## src/rtl/ahb_lsu_master.sv

```systemverilog
// ahb_lsu_master: single-beat AHB-Lite master for ARM load/store accesses.
// Replicates store data across byte lanes, and extracts and sign- or zero-extends
// load data for register writeback.
// Optional feature macro: LSU_UNALIGNED_ROTATE_EN. When defined, misaligned word
// accesses are issued word-aligned and load data is rotated (ARMv4 behaviour).
// When undefined, misaligned word accesses are rejected.
module ahb_lsu_master (
    input  logic        clk,
    input  logic        rst_n,
    // request from decode/execute
    input  logic        req_valid,
    output logic        req_ready,
    input  logic        req_write,
    input  logic [1:0]  req_size,
    input  logic        req_signed,
    input  logic [31:0] req_addr,
    input  logic [31:0] req_wdata,
    input  logic [4:0]  req_rd_id,
    // response to writeback
    output logic        rsp_valid,
    output logic        rsp_err,
    output logic [31:0] rsp_rdata,
    output logic [4:0]  rsp_rd_id,
    // AHB-Lite master
    output logic [31:0] HADDR,
    output logic [1:0]  HTRANS,
    output logic        HWRITE,
    output logic [2:0]  HSIZE,
    output logic [2:0]  HBURST,
    output logic [31:0] HWDATA,
    input  logic [31:0] HRDATA,
    input  logic        HREADY,
    input  logic        HRESP
);

    typedef enum logic [1:0] {StIdle, StAddr, StData, StResp} state_e;

    localparam logic [1:0] HtransIdle   = 2'b00;
    localparam logic [1:0] HtransNonseq = 2'b10;

    state_e      state_q, state_d;
    logic        write_q, write_d;
    logic [1:0]  size_q, size_d;
    logic        sext_q, sext_d;
    logic [1:0]  lane_q, lane_d;
    logic [31:0] wdata_q, wdata_d;
    logic [4:0]  rd_id_q, rd_id_d;

    logic [31:0] haddr_q, haddr_d;
    logic [1:0]  htrans_q, htrans_d;
    logic        hwrite_q, hwrite_d;
    logic [2:0]  hsize_q, hsize_d;
    logic [31:0] hwdata_q, hwdata_d;

    logic        rsp_valid_q, rsp_valid_d;
    logic        rsp_err_q, rsp_err_d;
    logic [31:0] rsp_rdata_q, rsp_rdata_d;
    logic [4:0]  rsp_rd_id_q, rsp_rd_id_d;

    logic        req_illegal;

    // Store data is right-aligned; copy it onto every lane the slave may sample.
    function automatic logic [31:0] store_replicate(input logic [31:0] data,
                                                    input logic [1:0]  size);
        logic [31:0] r;
        case (size)
            2'b00:   r = {4{data[7:0]}};
            2'b01:   r = {2{data[15:0]}};
            default: r = data;
        endcase
        return r;
    endfunction

    // Pick the addressed lane out of the read bus and extend it to 32 bits.
    function automatic logic [31:0] load_extract(input logic [31:0] data,
                                                 input logic [1:0]  size,
                                                 input logic [1:0]  lane,
                                                 input logic        sext);
        logic [7:0]  b;
        logic [15:0] h;
        logic [31:0] r;
        case (lane)
            2'd0:    b = data[7:0];
            2'd1:    b = data[15:8];
            2'd2:    b = data[23:16];
            default: b = data[31:24];
        endcase
        h = lane[1] ? data[31:16] : data[15:0];
        case (size)
            2'b00:   r = {{24{sext & b[7]}}, b};
            2'b01:   r = {{16{sext & h[15]}}, h};
            default: begin
`ifdef LSU_UNALIGNED_ROTATE_EN
                // Rotate right by 8 * addr[1:0].
                case (lane)
                    2'd0:    r = data;
                    2'd1:    r = {data[7:0], data[31:8]};
                    2'd2:    r = {data[15:0], data[31:16]};
                    default: r = {data[23:0], data[31:24]};
                endcase
`else
                r = data;
`endif
            end
        endcase
        return r;
    endfunction

    // Accesses that are rejected in IDLE without touching the bus.
    always_comb begin
`ifdef LSU_UNALIGNED_ROTATE_EN
        req_illegal = (req_size == 2'b11) || (req_size == 2'b01 && req_addr[0]);
`else
        req_illegal = (req_size == 2'b11) || (req_size == 2'b01 && req_addr[0]) ||
                      (req_size == 2'b10 && req_addr[1:0] != 2'b00);
`endif
    end

    // FSM next state together with the registered bus and response values.
    always_comb begin
        state_d     = state_q;
        write_d     = write_q;
        size_d      = size_q;
        sext_d      = sext_q;
        lane_d      = lane_q;
        wdata_d     = wdata_q;
        rd_id_d     = rd_id_q;
        haddr_d     = haddr_q;
        htrans_d    = htrans_q;
        hwrite_d    = hwrite_q;
        hsize_d     = hsize_q;
        hwdata_d    = hwdata_q;
        rsp_valid_d = 1'b0;
        rsp_err_d   = rsp_err_q;
        rsp_rdata_d = rsp_rdata_q;
        rsp_rd_id_d = rsp_rd_id_q;

        unique case (state_q)
            StIdle: begin
                if (req_valid) begin
                    write_d = req_write;
                    size_d  = req_size;
                    sext_d  = req_signed;
                    lane_d  = req_addr[1:0];
                    wdata_d = req_wdata;
                    rd_id_d = req_rd_id;
                    if (req_illegal) begin
                        state_d     = StResp;
                        rsp_valid_d = 1'b1;
                        rsp_err_d   = 1'b1;
                        rsp_rdata_d = 32'h0;
                        rsp_rd_id_d = req_rd_id;
                    end else begin
                        state_d  = StAddr;
                        htrans_d = HtransNonseq;
                        // Words go out word-aligned; only reachable misaligned with rotation.
                        haddr_d  = (req_size == 2'b10) ? {req_addr[31:2], 2'b00} : req_addr;
                        hwrite_d = req_write;
                        hsize_d  = {1'b0, req_size};
                    end
                end
            end
            StAddr: begin
                if (HREADY) begin
                    state_d  = StData;
                    htrans_d = HtransIdle;
                    hwdata_d = store_replicate(wdata_q, size_q);
                end
            end
            StData: begin
                // First cycle of a two-cycle ERROR has HREADY low and is simply waited out.
                if (HREADY) begin
                    state_d     = StResp;
                    rsp_valid_d = 1'b1;
                    rsp_err_d   = HRESP;
                    rsp_rdata_d = (HRESP || write_q) ? 32'h0
                                : load_extract(HRDATA, size_q, lane_q, sext_q);
                    rsp_rd_id_d = rd_id_q;
                end
            end
            StResp: begin
                state_d = StIdle;
            end
            default: state_d = StIdle;
        endcase
    end

    // State and output registers, cleared asynchronously.
    always_ff @(posedge clk or negedge rst_n) begin
        if (!rst_n) begin
            state_q     <= StIdle;
            write_q     <= 1'b0;
            size_q      <= 2'b00;
            sext_q      <= 1'b0;
            lane_q      <= 2'b00;
            wdata_q     <= 32'h0;
            rd_id_q     <= 5'd0;
            haddr_q     <= 32'h0;
            htrans_q    <= HtransIdle;
            hwrite_q    <= 1'b0;
            hsize_q     <= 3'b000;
            hwdata_q    <= 32'h0;
            rsp_valid_q <= 1'b0;
            rsp_err_q   <= 1'b0;
            rsp_rdata_q <= 32'h0;
            rsp_rd_id_q <= 5'd0;
        end else begin
            state_q     <= state_d;
            write_q     <= write_d;
            size_q      <= size_d;
            sext_q      <= sext_d;
            lane_q      <= lane_d;
            wdata_q     <= wdata_d;
            rd_id_q     <= rd_id_d;
            haddr_q     <= haddr_d;
            htrans_q    <= htrans_d;
            hwrite_q    <= hwrite_d;
            hsize_q     <= hsize_d;
            hwdata_q    <= hwdata_d;
            rsp_valid_q <= rsp_valid_d;
            rsp_err_q   <= rsp_err_d;
            rsp_rdata_q <= rsp_rdata_d;
            rsp_rd_id_q <= rsp_rd_id_d;
        end
    end

    assign req_ready = (state_q == StIdle);
    assign rsp_valid = rsp_valid_q;
    assign rsp_err   = rsp_err_q;
    assign rsp_rdata = rsp_rdata_q;
    assign rsp_rd_id = rsp_rd_id_q;
    assign HADDR     = haddr_q;
    assign HTRANS    = htrans_q;
    assign HWRITE    = hwrite_q;
    assign HSIZE     = hsize_q;
    assign HBURST    = 3'b000;
    assign HWDATA    = hwdata_q;

endmodule

```

## config.mk

```make
export PLATFORM = ihp-sg13g2
export DESIGN_NAME = ahb_lsu_master
export DESIGN_NICKNAME = d
export VERILOG_FILES = /design/src/rtl/ahb_lsu_master.sv
export SDC_FILE = /design/constraint.sdc
export NUM_CORES = 1
export LEC_CHECK = 0
export ABC_AREA = 1
export BUFFER_PORTS_ARGS = -buffer_cell sg13g2_buf_2
export CAP_MARGIN = 20
export CORE_MARGIN = 25
export CORE_UTILIZATION = 53
export DETAILED_ROUTE_END_ITERATION = 10
export GPL_TIMING_DRIVEN = 0
export PLACE_DENSITY_LB_ADDON = 0.1
export SLEW_MARGIN = 15
export SYNTH_ARGS = -nofsm -noshare
export SYNTH_HDL_FRONTEND = slang
export SYNTH_SLANG_ARGS = --single-unit
```

## constraint.sdc

```tcl
create_clock -name clk -period 1.2 [get_ports clk]
set_input_delay 0.24 -clock clk [delete_from_list [all_inputs] [get_ports clk]]
set_output_delay 0.24 -clock clk [all_outputs]
set_load 0.02 [all_outputs]
```

## ihp-sg13g2_excerpts/config.mk

```make
# Some lines of ihp-sg13g2/config.mk
# The design's config.mk overrides what is set with ?=.
export DONT_USE_CELLS += \
sg13g2_lgcp_1 \
sg13g2_sighold \
sg13g2_slgcp_1 \
sg13g2_dfrbp_2
export CORE_MARGIN ?= 17.5
export PLACE_DENSITY ?= 0.65
export MIN_ROUTING_LAYER    ?= Metal2
export MAX_ROUTING_LAYER    ?= Metal5
```

## ihp-sg13g2_excerpts/tech.lef

```lef
# Some lines of ihp-sg13g2/lef/sg13g2_tech.lef
LAYER Metal2
  TYPE ROUTING ;
  DIRECTION VERTICAL ;
  PITCH 0.48 ;
  WIDTH 0.20 ;
END Metal2
LAYER Metal3
  TYPE ROUTING ;
  DIRECTION HORIZONTAL ;
  PITCH 0.42 ;
  WIDTH 0.20 ;
END Metal3
LAYER Metal4
  TYPE ROUTING ;
  DIRECTION VERTICAL ;
  PITCH 0.48 ;
  WIDTH 0.20 ;
END Metal4
LAYER Metal5
  TYPE ROUTING ;
  DIRECTION HORIZONTAL ;
  PITCH 0.42 ;
  WIDTH 0.20 ;
END Metal5
# Some lines of ihp-sg13g2/lef/sg13g2_stdcell.lef
SITE CoreSite
  CLASS CORE ;
  SIZE 0.48 BY 3.78 ;
END CoreSite
```

## ihp-sg13g2_excerpts/setRC.tcl

```tcl
# Some lines of ihp-sg13g2/setRC.tcl
# kohm/um and pF/um, for estimates until the routed wires are extracted.
set_layer_rc -layer Metal2 -resistance 2.53519E-03 -capacitance 1.69121E-04
set_layer_rc -layer Metal3 -resistance 1.54329E-03 -capacitance 1.82832E-04
set_layer_rc -layer Metal4 -resistance 6.31424E-04 -capacitance 1.66454E-04
set_layer_rc -layer Metal5 -resistance 6.84051E-04 -capacitance 8.57431E-05
set_wire_rc -signal -resistance 2.07259E-03 -capacitance 1.73072E-04
set_wire_rc -clock -resistance 2.48603E-03 -capacitance 1.44812E-04
```

## ihp-sg13g2_excerpts/cells.lib

```liberty
/* An excerpt, not the whole library; the values are those that the flow read. Cells: for some kinds
   of gate, the type with the most instances after synthesis of the first run. Some cells of the
   worst setup path after synthesis of the first run are included. Delay tables are given for some
   arcs of that path, cut to the rows and columns near its slews and loads. Of an arc's conditions,
   only those that set its delay on the path are kept. The other tables are samples, cut to their
   first index points. Everything else is left out. */
/* ihp-sg13g2/lib/sg13g2_stdcell_typ_1p20V_25C.lib */
library (sg13g2_stdcell_typ_1p20V_25C) {
  delay_model : table_lookup;
  capacitive_load_unit (1,pf);
  leakage_power_unit : "1pW";
  time_unit : "1ns";
  voltage_unit : "1V";
  input_threshold_pct_fall : 50;
  input_threshold_pct_rise : 50;
  nom_temperature : 25;
  nom_voltage : 1.2;
  output_threshold_pct_fall : 50;
  output_threshold_pct_rise : 50;
  slew_lower_threshold_pct_fall : 20;
  slew_lower_threshold_pct_rise : 20;
  slew_upper_threshold_pct_fall : 80;
  slew_upper_threshold_pct_rise : 80;
  operating_conditions (sg13g2_stdcell_typ_1p20V_25C) {
    process : 1;
    temperature : 25;
    voltage : 1.2;
  }
  lu_table_template (TIMING_DELAY_7x7ds1) {
    variable_1 : input_net_transition;
    variable_2 : total_output_net_capacitance;
  }
  power_lut_template (passive_POWER_7x1ds1) {
    variable_1 : input_transition_time;
  }
  cell (sg13g2_a21oi_2) {
    area : 14.5152;
    pin (Y) {
      direction : "output";
      function : "!((A1*A2)+B1)";
      max_capacitance : 0.6;
      timing () {
        related_pin : "B1";
        timing_sense : negative_unate;
        timing_type : combinational;
        when : "(A1 * !A2)";
        cell_fall (TIMING_DELAY_7x7ds1) {
          index_1 ("0.0186, 0.0966");
          index_2 ("0.001, 0.0468, 0.078");
          values ( \
            "0.0200406, 0.0739098, 0.108519", \
            "0.0394624, 0.119988, 0.157618" \
          );
        }
      }
    }
    pin (A1) {
      direction : "input";
      capacitance : 0.00581304;
      rise_capacitance : 0.00575811;
      fall_capacitance : 0.00586796;
    }
    pin (A2) {
      direction : "input";
      capacitance : 0.00608028;
      rise_capacitance : 0.00617136;
      fall_capacitance : 0.0059892;
    }
    pin (B1) {
      direction : "input";
      capacitance : 0.00564011;
      rise_capacitance : 0.00578165;
      fall_capacitance : 0.00549856;
    }
  }
  cell (sg13g2_buf_4) {
    area : 14.5152;
    pin (X) {
      direction : "output";
      function : "A";
      max_capacitance : 1.2;
      timing () {
        related_pin : "A";
        timing_sense : positive_unate;
        timing_type : combinational;
        cell_fall (TIMING_DELAY_7x7ds1) {
          index_1 ("0.0186, 0.0966");
          index_2 ("0.001, 0.0936");
          values ( \
            "0.0624446, 0.126646", \
            "0.0998451, 0.165055" \
          );
        }
      }
    }
    pin (A) {
      direction : "input";
      capacitance : 0.00370215;
      rise_capacitance : 0.0038592;
      fall_capacitance : 0.00354511;
    }
  }
  cell (sg13g2_dfrbpq_1) {
    area : 48.9888;
    cell_leakage_power : 510.516;
    pin (Q) {
      direction : "output";
      function : "IQ";
      max_capacitance : 0.3;
    }
    pin (CLK) {
      direction : "input";
      capacitance : 0.00276968;
      rise_capacitance : 0.00296935;
      fall_capacitance : 0.00253673;
      internal_power () {
        rise_power (passive_POWER_7x1ds1) {
          index_1 ("0.0186, 0.0966");
          values ( \
            "0.0110468, 0.0106605" \
          );
        }
      }
    }
    pin (D) {
      direction : "input";
      capacitance : 0.00141962;
      rise_capacitance : 0.00140953;
      fall_capacitance : 0.00142972;
    }
    pin (RESET_B) {
      direction : "input";
      capacitance : 0.00508666;
      rise_capacitance : 0.00509659;
      fall_capacitance : 0.00507838;
    }
    ff (IQ,IQN) {
      clear : "RESET_B'";
      clocked_on : "CLK";
      next_state : "D";
    }
  }
  cell (sg13g2_inv_2) {
    area : 7.2576;
    pin (Y) {
      direction : "output";
      function : "!(A)";
      max_capacitance : 0.6;
      timing () {
        related_pin : "A";
        timing_sense : negative_unate;
        timing_type : combinational;
        cell_rise (TIMING_DELAY_7x7ds1) {
          index_1 ("0.0186, 0.0966");
          index_2 ("0.001, 0.0468");
          values ( \
            "0.0178818, 0.0843021", \
            "0.0336635, 0.126716" \
          );
        }
      }
    }
    pin (A) {
      direction : "input";
      capacitance : 0.00567488;
      rise_capacitance : 0.0057764;
      fall_capacitance : 0.00557335;
    }
  }
  cell (sg13g2_mux2_1) {
    area : 18.144;
    cell_leakage_power : 246.339;
    pin (X) {
      direction : "output";
      function : "(!S*A0)+(S*A1)";
      max_capacitance : 0.3;
    }
    pin (A0) {
      direction : "input";
      capacitance : 0.00278055;
      rise_capacitance : 0.00282301;
      fall_capacitance : 0.00273808;
    }
    pin (A1) {
      direction : "input";
      capacitance : 0.00288461;
      rise_capacitance : 0.0029269;
      fall_capacitance : 0.00284232;
    }
    pin (S) {
      direction : "input";
      capacitance : 0.00505031;
      rise_capacitance : 0.00509659;
      fall_capacitance : 0.00500403;
    }
  }
  cell (sg13g2_nand2_1) {
    area : 7.2576;
    cell_leakage_power : 81.2456;
    pin (Y) {
      direction : "output";
      function : "!(A*B)";
      max_capacitance : 0.3;
    }
    pin (A) {
      direction : "input";
      capacitance : 0.00288593;
      rise_capacitance : 0.00292764;
      fall_capacitance : 0.00284422;
    }
    pin (B) {
      direction : "input";
      capacitance : 0.00297812;
      rise_capacitance : 0.00309603;
      fall_capacitance : 0.0028602;
    }
  }
  cell (sg13g2_nand2_2) {
    area : 10.8864;
    pin (Y) {
      direction : "output";
      function : "!(A*B)";
      max_capacitance : 0.6;
      timing () {
        related_pin : "A";
        timing_sense : negative_unate;
        timing_type : combinational;
        cell_fall (TIMING_DELAY_7x7ds1) {
          index_1 ("0.0186, 0.0966, 0.174, 0.3294");
          index_2 ("0.001, 0.0468, 0.078");
          values ( \
            "0.027759, 0.128487, 0.194985", \
            "0.0486642, 0.169885, 0.237191", \
            "0.0604594, 0.205843, 0.277278", \
            "0.0763355, 0.262417, 0.345925" \
          );
        }
      }
    }
    pin (A) {
      direction : "input";
      capacitance : 0.00559162;
      rise_capacitance : 0.00568422;
      fall_capacitance : 0.00549903;
    }
    pin (B) {
      direction : "input";
      capacitance : 0.00571313;
      rise_capacitance : 0.00595231;
      fall_capacitance : 0.00547395;
    }
  }
  cell (sg13g2_nor2_2) {
    area : 10.8864;
    pin (Y) {
      direction : "output";
      function : "!(A+B)";
      max_capacitance : 0.3;
      timing () {
        related_pin : "A";
        timing_sense : negative_unate;
        timing_type : combinational;
        cell_rise (TIMING_DELAY_7x7ds1) {
          index_1 ("0.0186, 0.0966");
          index_2 ("0.039, 0.0648");
          values ( \
            "0.15156, 0.226241", \
            "0.183051, 0.258155" \
          );
        }
      }
    }
    pin (A) {
      direction : "input";
      capacitance : 0.00580332;
      rise_capacitance : 0.0057576;
      fall_capacitance : 0.00584904;
    }
    pin (B) {
      direction : "input";
      capacitance : 0.00560432;
      rise_capacitance : 0.00575112;
      fall_capacitance : 0.00545751;
    }
  }
}
```

== Yosys cells after proc, flatten, opt, wreduce, memory -nomap -nowiden ==
Index checks and enable logic that the tools add are counted.

* Word-level logic and storage cells: 83
* Flip-flop bits (word level): 153

* Reduce and logical (&&, ||, !) cells: 17
* Muxes and demuxes: 33
* Bitwise operators: 3
* Eq/ne operators: 14

{| class="wikitable"
|+ Operator list
! operator !! count
|-
| 32-bit case mux with 2 select lines || 3
|-
| 32-bit two-way mux || 4
|-
| 8-bit case mux with 3 select lines || 1
|-
| 16-bit two-way mux || 1
|-
| 2-bit two-way mux || 8
|-
| 8-bit two-way mux || 2
|-
| 5-bit two-way mux || 3
|-
| 2-bit == test, second input constant || 5
|-
| 5-bit case mux with 2 select lines || 1
|-
| 2-bit by 1-bit == test with 1-bit output, second input constant || 4
|-
| 2-bit != test, second input constant || 4
|-
| 2-bit case mux with 4 select lines || 1
|-
| 4-bit AND reduction || 2
|-
| 2-bit zero test || 3
|-
| 1-bit two-way mux || 6
|-
| 3-bit AND reduction || 2
|-
| 2-bit nonzero test || 3
|-
| 1-bit case mux with 2 select lines || 2
|-
| 2-bit case mux with 2 select lines || 1
|-
| 2-bit AND reduction || 2
|-
| 1-bit logical OR || 3
|-
| 1-bit AND || 2
|-
| 1-bit logical AND || 2
|-
| 2-bit by 1-bit != test with 1-bit output, second input constant || 1
|-
| 1-bit inverter || 1
|}

== Longest topological paths before layout ==
Gate-level depths: netlist of the first run.

* Depth after elaboration: 9
* Mapped depth: 12

== Worst setup path after synthesis of the first run ==
No wires, ideal clock.

* Path kind: reg-to-reg
* Start: register state_q[1]
* End: register rsp_rdata_q[11], in the netlist rsp_rdata[11]
* Required time: 1.083 ns
* Cell stages (with the launch flop): 13
* Arrival: 1.035 ns
* Clock period less this slack: 1.153 ns
* Setup time: 0.117 ns
* Setup slack: 0.047 ns
* Cell sequence: dfrbpq_1 nor2_2 nand2_2 buf_4 inv_2 a21oi_2 nand2b_1 buf_4 nor2_2 buf_8 buf_8 nand2_2 nand2_1

* Word-level cells in the longest chain between the ends: 3
* Elaborated cells on any way between the ends: 8

{| class="wikitable"
|+ RTL lines
! element !! line !! text
|-
| start, declared || 41 || <nowiki>state_e state_q, state_d;</nowiki>
|-
| start signal, assigned || 191 || <nowiki>state_q <= StIdle;</nowiki>
|-
| start signal, assigned || 208 || <nowiki>state_q <= state_d;</nowiki>
|-
| 2-bit zero test * || -- ||
|-
| net req_ready || 12 || <nowiki>output logic req_ready,</nowiki>
|-
| 2-bit by 1-bit != test with 1-bit output (no line) (tied with other cells) || -- ||
|-
| 4-bit AND reduction (no line) || -- ||
|-
| end signal, assigned || 222 || <nowiki>rsp_rdata_q <= rsp_rdata_d;</nowiki>
|-
| end, declared || 57 || <nowiki>logic [31:0] rsp_rdata_q, rsp_rdata_d;</nowiki>
|}

Mark *: on every way through the listed nets, which the timed path passes. The rest lies on a longest branch.
A chain may end at the register's enable or synchronous reset.

== Final worst setup path of the first run ==
* Start: register state_q[1]
* End: register rsp_rdata_q[14], in the netlist rsp_rdata[14]

* Word-level cells in the longest chain between the ends: 3
* Elaborated cells on any way between the ends: 8

{| class="wikitable"
|+ RTL lines
! element !! line !! text
|-
| 2-bit == test / 2-bit zero test (equally long branches) || 138 || <nowiki>unique case (state_q)</nowiki>
|-
| 2-bit != test (no line) (tied with other cells) || -- ||
|-
| 4-bit AND reduction (no line) || -- ||
|}

Parallel ways exist; a longest one is shown, timed or not.

== Cells and area after synthesis of the first run, for the excerpt's cell types ==
{| class="wikitable"
|+ Cells by type
! cell !! count !! total area (µm²)
|-
| nand2_1 || 171 || 1241.0
|-
| dfrbpq_1 || 152 || 7446.3
|-
| mux2_1 || 68 || 1233.8
|-
| nand2_2 || 14 || 152.4
|-
| buf_4 || 6 || 87.1
|-
| nor2_2 || 4 || 43.5
|-
| inv_2 || 3 || 21.8
|-
| a21oi_2 || 2 || 29.0
|-
| other types (16) || 275 || 2369.2
|-
| all cells || 695 || 12624.1
|}

== Slew, load and delay along the worst setup path after synthesis of the first run ==
No wires, ideal clock.

* Path kind: reg-to-reg
* Launch clock arrival: 0.0000 ns

{| class="wikitable"
|+ Arc by arc
! cell !! pins !! edges !! input transition (ns) !! load (pF) !! cell delay (ns) !! output arrival (ns)
|-
| dfrbpq_1 || CLK to Q || rise to fall || 0.0000 || 0.0118 || 0.1717 || 0.1717
|-
| nor2_2 || A to Y || fall to rise || 0.0454 || 0.0414 || 0.1693 || 0.3410
|-
| nand2_2 || A to Y || rise to fall || 0.1862 || 0.0036 || 0.0700 || 0.4110
|-
| buf_4 || A to X || fall to fall || 0.0509 || 0.0148 || 0.0876 || 0.4986
|-
| inv_2 || A to Y || fall to rise || 0.0275 || 0.0089 || 0.0316 || 0.5302
|-
| a21oi_2 || B1 to Y || rise to fall || 0.0271 || 0.0108 || 0.0343 || 0.5646
|-
| nand2b_1 || A_N to Y || fall to fall || 0.0549 || 0.0036 || 0.0886 || 0.6532
|-
| buf_4 || A to X || fall to fall || 0.0375 || 0.0208 || 0.0853 || 0.7384
|-
| nor2_2 || B to Y || fall to rise || 0.0314 || 0.0087 || 0.0587 || 0.7971
|-
| buf_8 || A to X || rise to rise || 0.0588 || 0.0360 || 0.0891 || 0.8862
|-
| buf_8 || A to X || rise to rise || 0.0330 || 0.0568 || 0.0847 || 0.9710
|-
| nand2_2 || A to Y || rise to fall || 0.0419 || 0.0028 || 0.0383 || 1.0093
|-
| nand2_1 || A to Y || fall to rise || 0.0260 || 0.0014 || 0.0259 || 1.0352
|}

* Arrival: 1.0352 ns
* Required time: 1.0825 ns
* Setup slack: 0.0474 ns

==> metrics.yaml, run 1 <==
holdCritStartpoint: "HREADY"
crit_chain: "nor2_2 -> nand2_2 -> inv_2 -> a21oi_2 -> nand2b_2 -> buf_8 -> nor2_2 -> buf_8 -> buf_16 -> buf_16 -> nand2_2 -> nand2_2"
min_to: "state_q[0]"
vias: 6222
vdd_ir_drop_max_uv: 25200
tightestPinTransition_ns: 0.267
slew_headroom_pct: 89.3
firstDrtPassIters: 5
clock_latency_ns: 0.37
gp_congestion: 0.586
leakagePower_nw: 525
design_area_um2: 17300
synth.area.top_cells: "dfrbpq_1, nand2_1, mux2_1"
p_int_mw: 16.7
status: "finished, violations left"
cts_tree: "done"
place_hpwl_mm: 26.2
fmax_mhz: 823
synth_top_cell_area_share_pct: 59.0
num_rows: 40
finish.utilization_pct: 74.3
synth_area_um2: 12600
placed_area_um2: 15100
wl_per_cell_um: 31.4
clock_skew_ns: 0.00631
p_per_area_nw_per_um2: 1330
ys_top_cells_by_count: "nand2_1, dfrbpq_1, mux2_1"
crit_type: "flip-flop to flip-flop"
r2r-end: "rsp_rdata[14]"
core_area_um2: 23200
layout-drive-gt1-share_pct: 35.9
slew_viol_final: 0
pwr-share-clk_pct: 24.9
antenna_found_initial: 0
place_inst: 979
ant_nets: 0
rsz0062_at_grt: "yes"
grt_start_max_net_pins: 17
synth_top_cell_by_area: "dfrbpq_1"
cpLargestDelayFamily: "simple AND/OR/NAND/NOR gates"
io_pins: 223
fin_total_pwr_mw: 23.0
grt_use_total_pct: 10.3
tap_cells: 0
min_period_over_period_pct: 101
drc: 0
critPathMostFrequentCell: "nand2_2"
layout_setup_ws_ns: -0.0150
crit_buf_inv: 5
violations: "max-fanout violations, negative setup slack"
synthFlopType: "dfrbpq_1"
grt_pass1_vias: 6596
holdWs_ns: 0.0376
clockBufferDepth: 3
synth_area_per_cell_um2: 18.2
via_per_inst: 5.92
finalSetupViolations: 7
p_comb_share_pct: 29.7
worstHoldPathCells: 2
cts_buffers: 49
finalCriticalPeriod_ns: 1.22
drv_fanout: 1
cts-root-buf: "buf_8"
pwr-share-seq_pct: 45.4
diodes: 0
ys_seq_area_share_pct: 59.0
reg2reg_from: "state_q[1]"
start_util_pct: 54.4
power_switching_share_pct: 27.2
worst-r2r-cell-count: 12
die_h_um: 204
dieArea_um2: 41800
fin_nets: 1155
synthCells: 695
finalHoldViolCount: 0
final_cells: 1051
max-cap-violations: 0
overflow: 0
yosysWarnings: 1
worstPathArrival_ns: 1.46
yosysMostFrequentCell: "nand2_1"
path_clk_slew_ns: 0.03
io_buffer_count: 217
hold_class: "primary input to flip-flop"
die_w_um: 204
crit_path_end_kind: "flip-flop"
crit_fanout: 8
slowest_delay_ns: 0.19
r2r_slack_ns: -0.02
post-place-ws_ns: -0.392
fin_tns_setup_ns: -0.0530
area_growth_pct: 36.7
power_switching_mw: 6.26
startpoint_type: "flip-flop"
worstPathRequired_ns: 1.45
clock_sinks: 152
wl_mm: 33.0
crit_path_top_delay_cell: "dfrbpq_2"
htree_num_levels: 5
ys_ff_latch: 152
grt_pass1_wl_mm: 48.6
synth_cell_types: 24
drtIter0Drc: 363
==> registers in the layout, indices dropped and copies added, names as in the netlist <==
register	flops
HADDR	32
HWDATA	32
rsp_rdata	32
wdata_q	32
rd_id_q	5
rsp_rd_id	5
HSIZE	2
lane_q	2
size_q	2
state_q	2
HTRANS	1
HWRITE	1
rsp_err	1
rsp_valid	1
sext_q	1
write_q	1
==> timing repair <==
| action | CTS | global route |
|---|---|---|
| pin swaps | 4 | 11 |
| setup buffers | 10 | 8 |
| setup endpoints to repair | 99 | 80 |
| hold buffers | 0 | 0 |
| resized for setup | 40 | 64 |
==> routing by layer <==
layer   up-vias  wire length, um  share of wire [%]  track usage, %
Metal1     3121                -                  -               -
Metal2     2903            16900                 51            25.3
Metal3      196            15100                 46            17.0
Metal4        2             1020                3.1               0
Metal5        -                2             0.0061               0
==> how the worst max path moves through the flow <==
stage                                to  slack, ns  cells past startpoint  startpoint
after floorplan           rsp_rdata[11]       0.05                     12  state_q[1]
after CTS                 rsp_rdata[14]    -0.0009                     12  state_q[1]
final                     rsp_rdata[14]      -0.02                     12  state_q[1]
after global placement       HWDATA[27]      -1.05                      1       rst_n
after global routing      rsp_rdata[14]      -0.08                     12  state_q[1]
after detailed placement  rsp_rdata[26]      -0.39                     13   size_q[0]
==> power groups by stage <==
stage               Clock (mW)  Combinational (mW)  Sequential [mW]
floorplan                    0                3.00             11.1
global placement             0                5.76             10.4
detailed placement           0                6.17             10.5
CTS                       5.74                6.41             10.5
global route              6.00                7.39             10.6
finish                    5.72                6.82             10.4
==> worst reg2reg max path, delay by kind of cell, from the launching register on <==
family | cells | stage delay (ns)
AND/OR/NAND/NOR | 6 | 0.47
flip-flops | 1 | 0.19
buffers and inverters | 5 | 0.38
AO/OA/AOI/OAI | 1 | 0.04
==> layout make-up <==
| class | instances | area, um^2 |
|---|---|---|
| buffer | 45 | 548 |
| clock buffer | 49 | 1500 |
| clock inverter | 8 | 43.5 |
| fill | 1011 | 5960 |
| inverter | 45 | 272 |
| multi-input combinational | 450 | 4550 |
| sequential | 152 | 7450 |
| tie | 5 | 36.3 |
| timing repair buffer | 297 | 2860 |
==> cell usage in the layout, fill, tap and decap left out <==
cell | Yosys | routed
a21oi_2 | 2 | 4
mux2_1 | 68 | 68
o21ai_1 | 60 | 60
nor2_1 | 26 | 24
dfrbpq_2 | 0 | 2
buf_2 | 10 | 242
a21o_1 | 4 | 4
inv_2 | 3 | 5
buf_8 | 4 | 49
nand2_1 | 171 | 149
nand2_2 | 14 | 36
a21oi_1 | 39 | 37
a221oi_1 | 4 | 4
tielo | 1 | 5
nand2b_2 | 0 | 1
dfrbpq_1 | 152 | 150
buf_4 | 6 | 10
inv_1 | 41 | 46
nor3_1 | 1 | 1
inv_4 | 1 | 1
buf_16 | 0 | 20
nand2b_1 | 16 | 15
nand3b_1 | 1 | 1
nor2_2 | 4 | 6
buf_1 | 27 | 70
nand3_1 | 28 | 28
inv_8 | 0 | 1
a22oi_1 | 12 | 12
==> cells by family (layout without fill, tap and decap cells) <==
| logic type | Yosys count | after routing | synth area share (%) |
|---|---|---|---|
| simple gates | 261 | 261 | 16.2 |
| other cells | 1 | 5 | 0.0575 |
| compound gates | 121 | 121 | 9.24 |
| mux | 68 | 68 | 9.77 |
| flops | 152 | 152 | 59.0 |
| buf+inv | 92 | 444 | 5.73 |
(Power assumes the default switching activity.)
==> inputs of run 2 (changes only) <==
SETUP_SLACK_MARGIN = 0.05   (was not set)
==> run 2 against run 1 <==
Effect of this change: the flow finishes with violations (max-fanout violations); setup slack gained 0.023 ns; critical path depth grew 1; sequential power is essentially flat; largest power group unchanged; highest routed layer unchanged; die area is the same; critical path type unchanged; first-iteration DRC count grew 20%.
==> metrics.yaml, run 2 (synthesis results as in run 1) <==
vdd_ir_drop_max_uv: 23600  # -6.3%
antenna_found_initial: 0  # unchanged
crit_path_end_kind: "flip-flop"
p_int_mw: 16.9  # +1.1%
clock_sinks: 152  # unchanged
n_fill_cell: 962  # -4.8%
finalHoldViolCount: 0  # unchanged
power_switching_share_pct: 27.2  # -0.060 points
slew_viol_final: 0  # unchanged
slowest_delay_ns: 0.19  # about the same
crit_chain: "nor2_2 -> nand2_2 -> buf_8 -> inv_8 -> a21oi_2 -> nand2b_1 -> buf_8 -> nor2_2 -> buf_8 -> buf_16 -> buf_16 -> nand2_2 -> nand2_2"
slew_headroom_pct: 90.0  # +0.69 points
die_h_um: 204  # unchanged
overflow: 0  # unchanged
cts_buffers: 49  # unchanged
firstDrtPassIters: 4  # -1
pwr-share-seq_pct: 45.0  # -0.4 points
drv_fanout: 1  # unchanged
tightestPinTransition_ns: 0.250  # -0.0174 ns
fin_tns_setup_ns: 0  # +0.0530 ns
final_common_cell: "buf_2"
wl_mm: 33.0  # about the same
dieArea_um2: 41800  # unchanged
tap_cells: 0  # unchanged
power_switching_mw: 6.31  # +0.84%
place_hpwl_mm: 26.0  # -0.80%
area_growth_pct: 38.9
die_w_um: 204  # unchanged
via_per_inst: 5.84  # -1.4%
diodes: 0  # unchanged
worstPathArrival_ns: 1.44  # -0.02 ns
fmax_mhz: 839  # +1.9%
grt_pass1_vias: 6515  # -1.2%
cts-root-buf: "buf_8"
finalSetupViolations: 0  # -7
violations: "max-fanout violations"
p_comb_share_pct: 30.4  # +0.7 points
leakagePower_nw: 523  # -0.33%
gp_congestion: 0.588  # +0.38%
crit_path_top_delay_cell: "dfrbpq_2"
r2r_slack_ns: 0.008  # +0.02 ns
wl_per_cell_um: 31.2  # -0.66%
grt_start_max_net_pins: 17  # unchanged
clockBufferDepth: 3  # unchanged
start_util_pct: 54.4  # unchanged
finalCriticalPeriod_ns: 1.19  # -0.0232 ns
cts_tree: "done"
reg2reg_from: "state_q[1]"
multi_input_area_um2: 4570  # +0.40%
hold_class: "primary input to flip-flop"
max-cap-violations: 0  # unchanged
final_cells: 1057  # +0.57%
crit_type: "flip-flop to flip-flop"
grt_use_total_pct: 10.3  # -0.035 points
rsz0062_at_grt: "yes"
layout-drive-gt1-share_pct: 36.5  # +0.65 points
vias: 6169  # -0.85%
worstPathRequired_ns: 1.45  # about the same
ant_nets: 0  # unchanged
post-place-ws_ns: -0.412  # -0.0197 ns
pwr-share-clk_pct: 24.6  # -0.3 points
drtIter0Drc: 435  # +20%
worst-r2r-cell-count: 13  # +1
min_period_over_period_pct: 99.3  # -1.9 points
final_cell_mix: "buf_2, dfrbpq_1, nand2_1"
clock_skew_ns: 0.00444  # -0.00188 ns
fin_nets: 1161  # +0.52%
finish.utilization_pct: 75.5  # +1.2 points
p_per_area_nw_per_um2: 1320  # -0.51%
grt_pass1_wl_mm: 48.1  # -1.0%
crit_fanout: 8  # unchanged
clock_latency_ns: 0.37  # about the same
status: "finished, violations left"
htree_num_levels: 5  # unchanged
io_pins: 223  # unchanged
fin_total_pwr_mw: 23.2  # +1.1%
holdCritStartpoint: "HREADY"
r2r-end: "rsp_rdata[14]"
place_inst: 978  # -0.10%
seq_area_um2: 7450  # unchanged
min_to: "state_q[0]"
core_area_um2: 23200  # unchanged
num_rows: 40  # unchanged
path_clk_slew_ns: 0.03  # about the same
worstHoldPathCells: 2  # unchanged
io_buffer_count: 217  # unchanged
layout_setup_ws_ns: 0.00814  # +0.0232 ns
startpoint_type: "flip-flop"
drc: 0  # unchanged
## run 2: changes by cell type in the layout (fill, tap and decap cells not counted), sizes merged
cell | before | now
buf | 391 | 397
## run 2: cell type report
class                      instances  share of cell area (%)
timing repair buffer             301                    17.1
sequential                       152                    42.5
inverter                          45                    1.79
buffer                            47                    3.51
multi-input combinational        450                    26.1
clock inverter                     8                   0.248
clock buffer                      49                    8.58
tie                                5                   0.207
## run 2: power groups by stage
stage / Combinational (mW) / Clock [mW] / Sequential (mW)
2_1_floorplan: 3.00 / 0 / 11.1
3_3_place_gp: 5.78 / 0 / 10.4
3_5_place_dp: 6.17 / 0 / 10.5
4_1_cts: 6.64 / 5.75 / 10.5
5_1_grt: 7.65 / 6.01 / 10.6
6_report: 7.07 / 5.71 / 10.4
## run 2: what timing repair did
item / in CTS / in global routing
endpoints found under the setup margin: 118 / 93
hold buffers: 0 / 0
setup buffers: 18 / 3
resized for setup: 74 / 64
pin swaps: 11 / 20
## run 2: per-stage QoR
step / instance area, um^2 / hold slack (ns)
global route: 17500 / 0.0138
finish: 17500 / 0.0448
global placement: 14600 / 0.278
detailed placement: 15100 / 0.280
floorplan: 12700 / 0.269
CTS: 17200 / 0.0226
## run 2: how the worst max path moves through the flow
stage	from	endpoint	slack [ns]	cells past startpoint
after global placement	rst_n	HWDATA[29]	-1.09	1
after detailed placement	size_q[0]	rsp_rdata[26]	-0.41	13
after global routing	state_q[1]	rsp_rdata[14]	-0.03	13
after CTS	state_q[1]	req_ready	0.02	3
after floorplan	state_q[1]	rsp_rdata[11]	0.05	12
final	state_q[1]	rsp_rdata[14]	0.008	13
## run 2: critical path: cells and delay by family, from the launching register on
kind	cells	cell delay, ns
AO/OA/AOI/OAI	1	0.03
buffers and inverters	6	0.45
flip-flops	1	0.19
AND/OR/NAND/NOR	6	0.38
## run 2: per-layer routing
| layer | global-route usage (%) | routed length, um | up-vias |
|---|---|---|---|
| Metal1 | - | - | 3130 |
| Metal2 | 25.0 | 16900 | 2874 |
| Metal3 | 16.9 | 15000 | 163 |
| Metal4 | 0.232 | 1050 | 2 |
| Metal5 | 0 | 63 | - |
==> inputs of run 3 (changes only) <==
REMOVE_ABC_BUFFERS = 1   (was not set)
==> run 3 against run 2 <==
Effect of this change: the flow finishes with violations (max-fanout violations, negative setup slack); combinational power up 0.8%; setup slack worse by 0.087 ns; critical endpoint is now rsp_rd_id[1]; hold slack better by 0.0029 ns; die area unchanged; highest routed layer is now Metal4; clock power about the same; final area about the same; routed wire length down 2.7%; sequential cell count unchanged; largest cell class unchanged; via count down 0.57%; register-to-register slack worse by 0.09 ns.
==> metrics.yaml, run 3 (synthesis results as in run 1) <==
status: "finished, violations left"
violations: "max-fanout violations, negative setup slack"
leakagePower_nw: 518  # -0.92%
overflow: 0  # unchanged
clock_skew_ns: 0.00443  # -0.00000803 ns
place_hpwl_mm: 24.6  # -5.5%
dieArea_um2: 41800  # unchanged
via_per_inst: 5.80  # -0.57%
holdCritStartpoint: "req_wdata[3]"
multi_input_area_um2: 4550  # -0.44%
post-place-ws_ns: -0.903  # -0.491 ns
start_util_pct: 54.4  # unchanged
crit_path_start: "state_q[1]"
hold_class: "primary input to flip-flop"
die_w_um: 204  # unchanged
grt_use_total_pct: 10.0  # -0.28 points
drc: 0  # unchanged
slew_headroom_pct: 89.6  # -0.43 points
finalSetupViolations: 30  # +30
grt_pass1_vias: 6475  # -0.61%
crit_path_end_kind: "flip-flop"
tap_cells: 0  # unchanged
rsz0062_at_grt: "yes"
max-cap-violations: 0  # unchanged
worstPathRequired_ns: 1.43  # -0.02 ns
layout-drive-gt1-share_pct: 36.6  # +0.095 points
htree_num_levels: 5  # unchanged
ant_nets: 0  # unchanged
antenna_found_initial: 0  # unchanged
io_pins: 223  # unchanged
finalHoldViolCount: 0  # unchanged
crit_type: "flip-flop to flip-flop"
cts_tree: "done"
fmax_mhz: 782  # -6.8%
grt_pass1_wl_mm: 46.6  # -3.0%
placed_area_um2: 14800  # -2.0%
place_inst: 954  # -2.5%
crit_chain: "nor2_2 -> nand2_2 -> buf_8 -> inv_8 -> a21oi_2 -> nand2b_2 -> buf_8 -> buf_2 -> buf_8 -> buf_16 -> buf_8 -> o21ai_1"
seq_area_um2: 7460  # about the same
diodes: 0  # unchanged
final_common_cell: "buf_2"
vdd_ir_drop_max_uv: 19100  # -19%
grt_start_max_net_pins: 17  # unchanged
startpoint_type: "flip-flop"
vias: 6134  # -0.57%
crit_fanout: 8  # unchanged
tightestPinTransition_ns: 0.260  # +0.0107 ns
n_fill_cell: 979  # +1.8%
core_area_um2: 23200  # unchanged
path_clk_slew_ns: 0.03  # about the same
min_period_over_period_pct: 107  # +7.3 points
area_growth_pct: 38.8  # about the same
final_cell_mix: "buf_2, nand2_1, dfrbpq_1"
die_h_um: 204  # unchanged
clockBufferDepth: 3  # unchanged
layout_setup_ws_ns: -0.0793  # -0.0875 ns
fin_nets: 1161  # unchanged
firstDrtPassIters: 4  # unchanged
gp_congestion: 0.580  # -1.4%
final_cells: 1057  # unchanged
cts-root-buf: "buf_8"
worstPathArrival_ns: 1.51  # +0.07 ns
design_area_um2: 17500  # about the same
wl_per_cell_um: 30.3  # -2.7%
cts_buffers: 49  # unchanged
finalCriticalPeriod_ns: 1.28  # +0.0875 ns
critPathMostFrequentCell: "buf_8"
drv_fanout: 1  # unchanged
reg2reg_from: "state_q[1]"
clock_sinks: 152  # unchanged
wl_mm: 32.1  # -2.7%
io_buffer_count: 217  # unchanged
clock_latency_ns: 0.37  # about the same
slew_viol_final: 0  # unchanged
crit_path_top_delay_cell: "dfrbpq_2"
p_per_area_nw_per_um2: 1330  # +0.51%
slowest_delay_ns: 0.20  # about the same
drtIter0Drc: 286  # -34%
num_rows: 40  # unchanged
## run 3: layout make-up
| cell class | instances | share of cell area [%] |
|---|---|---|
| Sequential cell | 152 | 42.5 |
| Multi-Input combinational cell | 450 | 26.0 |
| Timing Repair Buffer | 348 | 20.9 |
| Clock buffer | 49 | 8.58 |
| Inverter | 45 | 1.56 |
| Clock inverter | 8 | 0.249 |
| Tie cell | 5 | 0.207 |
## run 3: per-stage QoR
step | hold slack, ns | util (%) | total power, mW | setup TNS [ns]
5_1_grt | 0.0167 | 75.4 | 24.3 | -3.39
3_3_place_gp | 0.277 | 60.9 | 16.0 | -318.68
6_report | 0.0477 | 75.4 | 23.3 | -1.54
3_5_place_dp | 0.284 | 63.6 | 16.3 | -45.76
4_1_cts | 0.0216 | 73.6 | 22.8 | -3.04
2_1_floorplan | 0.269 | - | 13.8 | -98.72
## run 3: final timing paths
path,cells after the start,slack [ns],endpoint
max,12,-0.08,rsp_rd_id[1]
min,3,0.05,wdata_q[3]
max reg2reg,12,-0.08,rsp_rd_id[1]
min reg2reg,2,0.29,rsp_rdata[18]
max in group asynchronous,4,0.41,rsp_rdata[15]
min in group asynchronous,2,0.20,write_q
## run 3: worst max-delay path: cells and delay by family (launching register included)
| kind | cells | cell delay, ns |
|---|---|---|
| simple gates | 3 | 0.30 |
| compound gates | 2 | 0.12 |
| flops | 1 | 0.20 |
| buf+inv | 7 | 0.52 |
## run 3: repair_timing
action,in CTS,in global routing
resized for setup,122,50
setup endpoints to repair,120,104
hold buffers,0,0
pin swaps,6,21
setup buffers,22,29
## run 3: per-layer routing
layer	share of wire (%)	vias up	track usage (%)	routed length [um]
Metal5	0	-	0	0
Metal4	2.2	0	0.116	693
Metal3	47	128	17.0	15100
Metal2	51	2882	23.8	16300
Metal1	-	3124	-	-
## run 3: power breakdown
| group | internal (mW) | switching (mW) |
|---|---|---|
| sequential | 9.73 | 0.769 |
| clock | 3.97 | 1.73 |
| combinational | 3.37 | 3.75 |
| total | 17.1 | 6.25 |
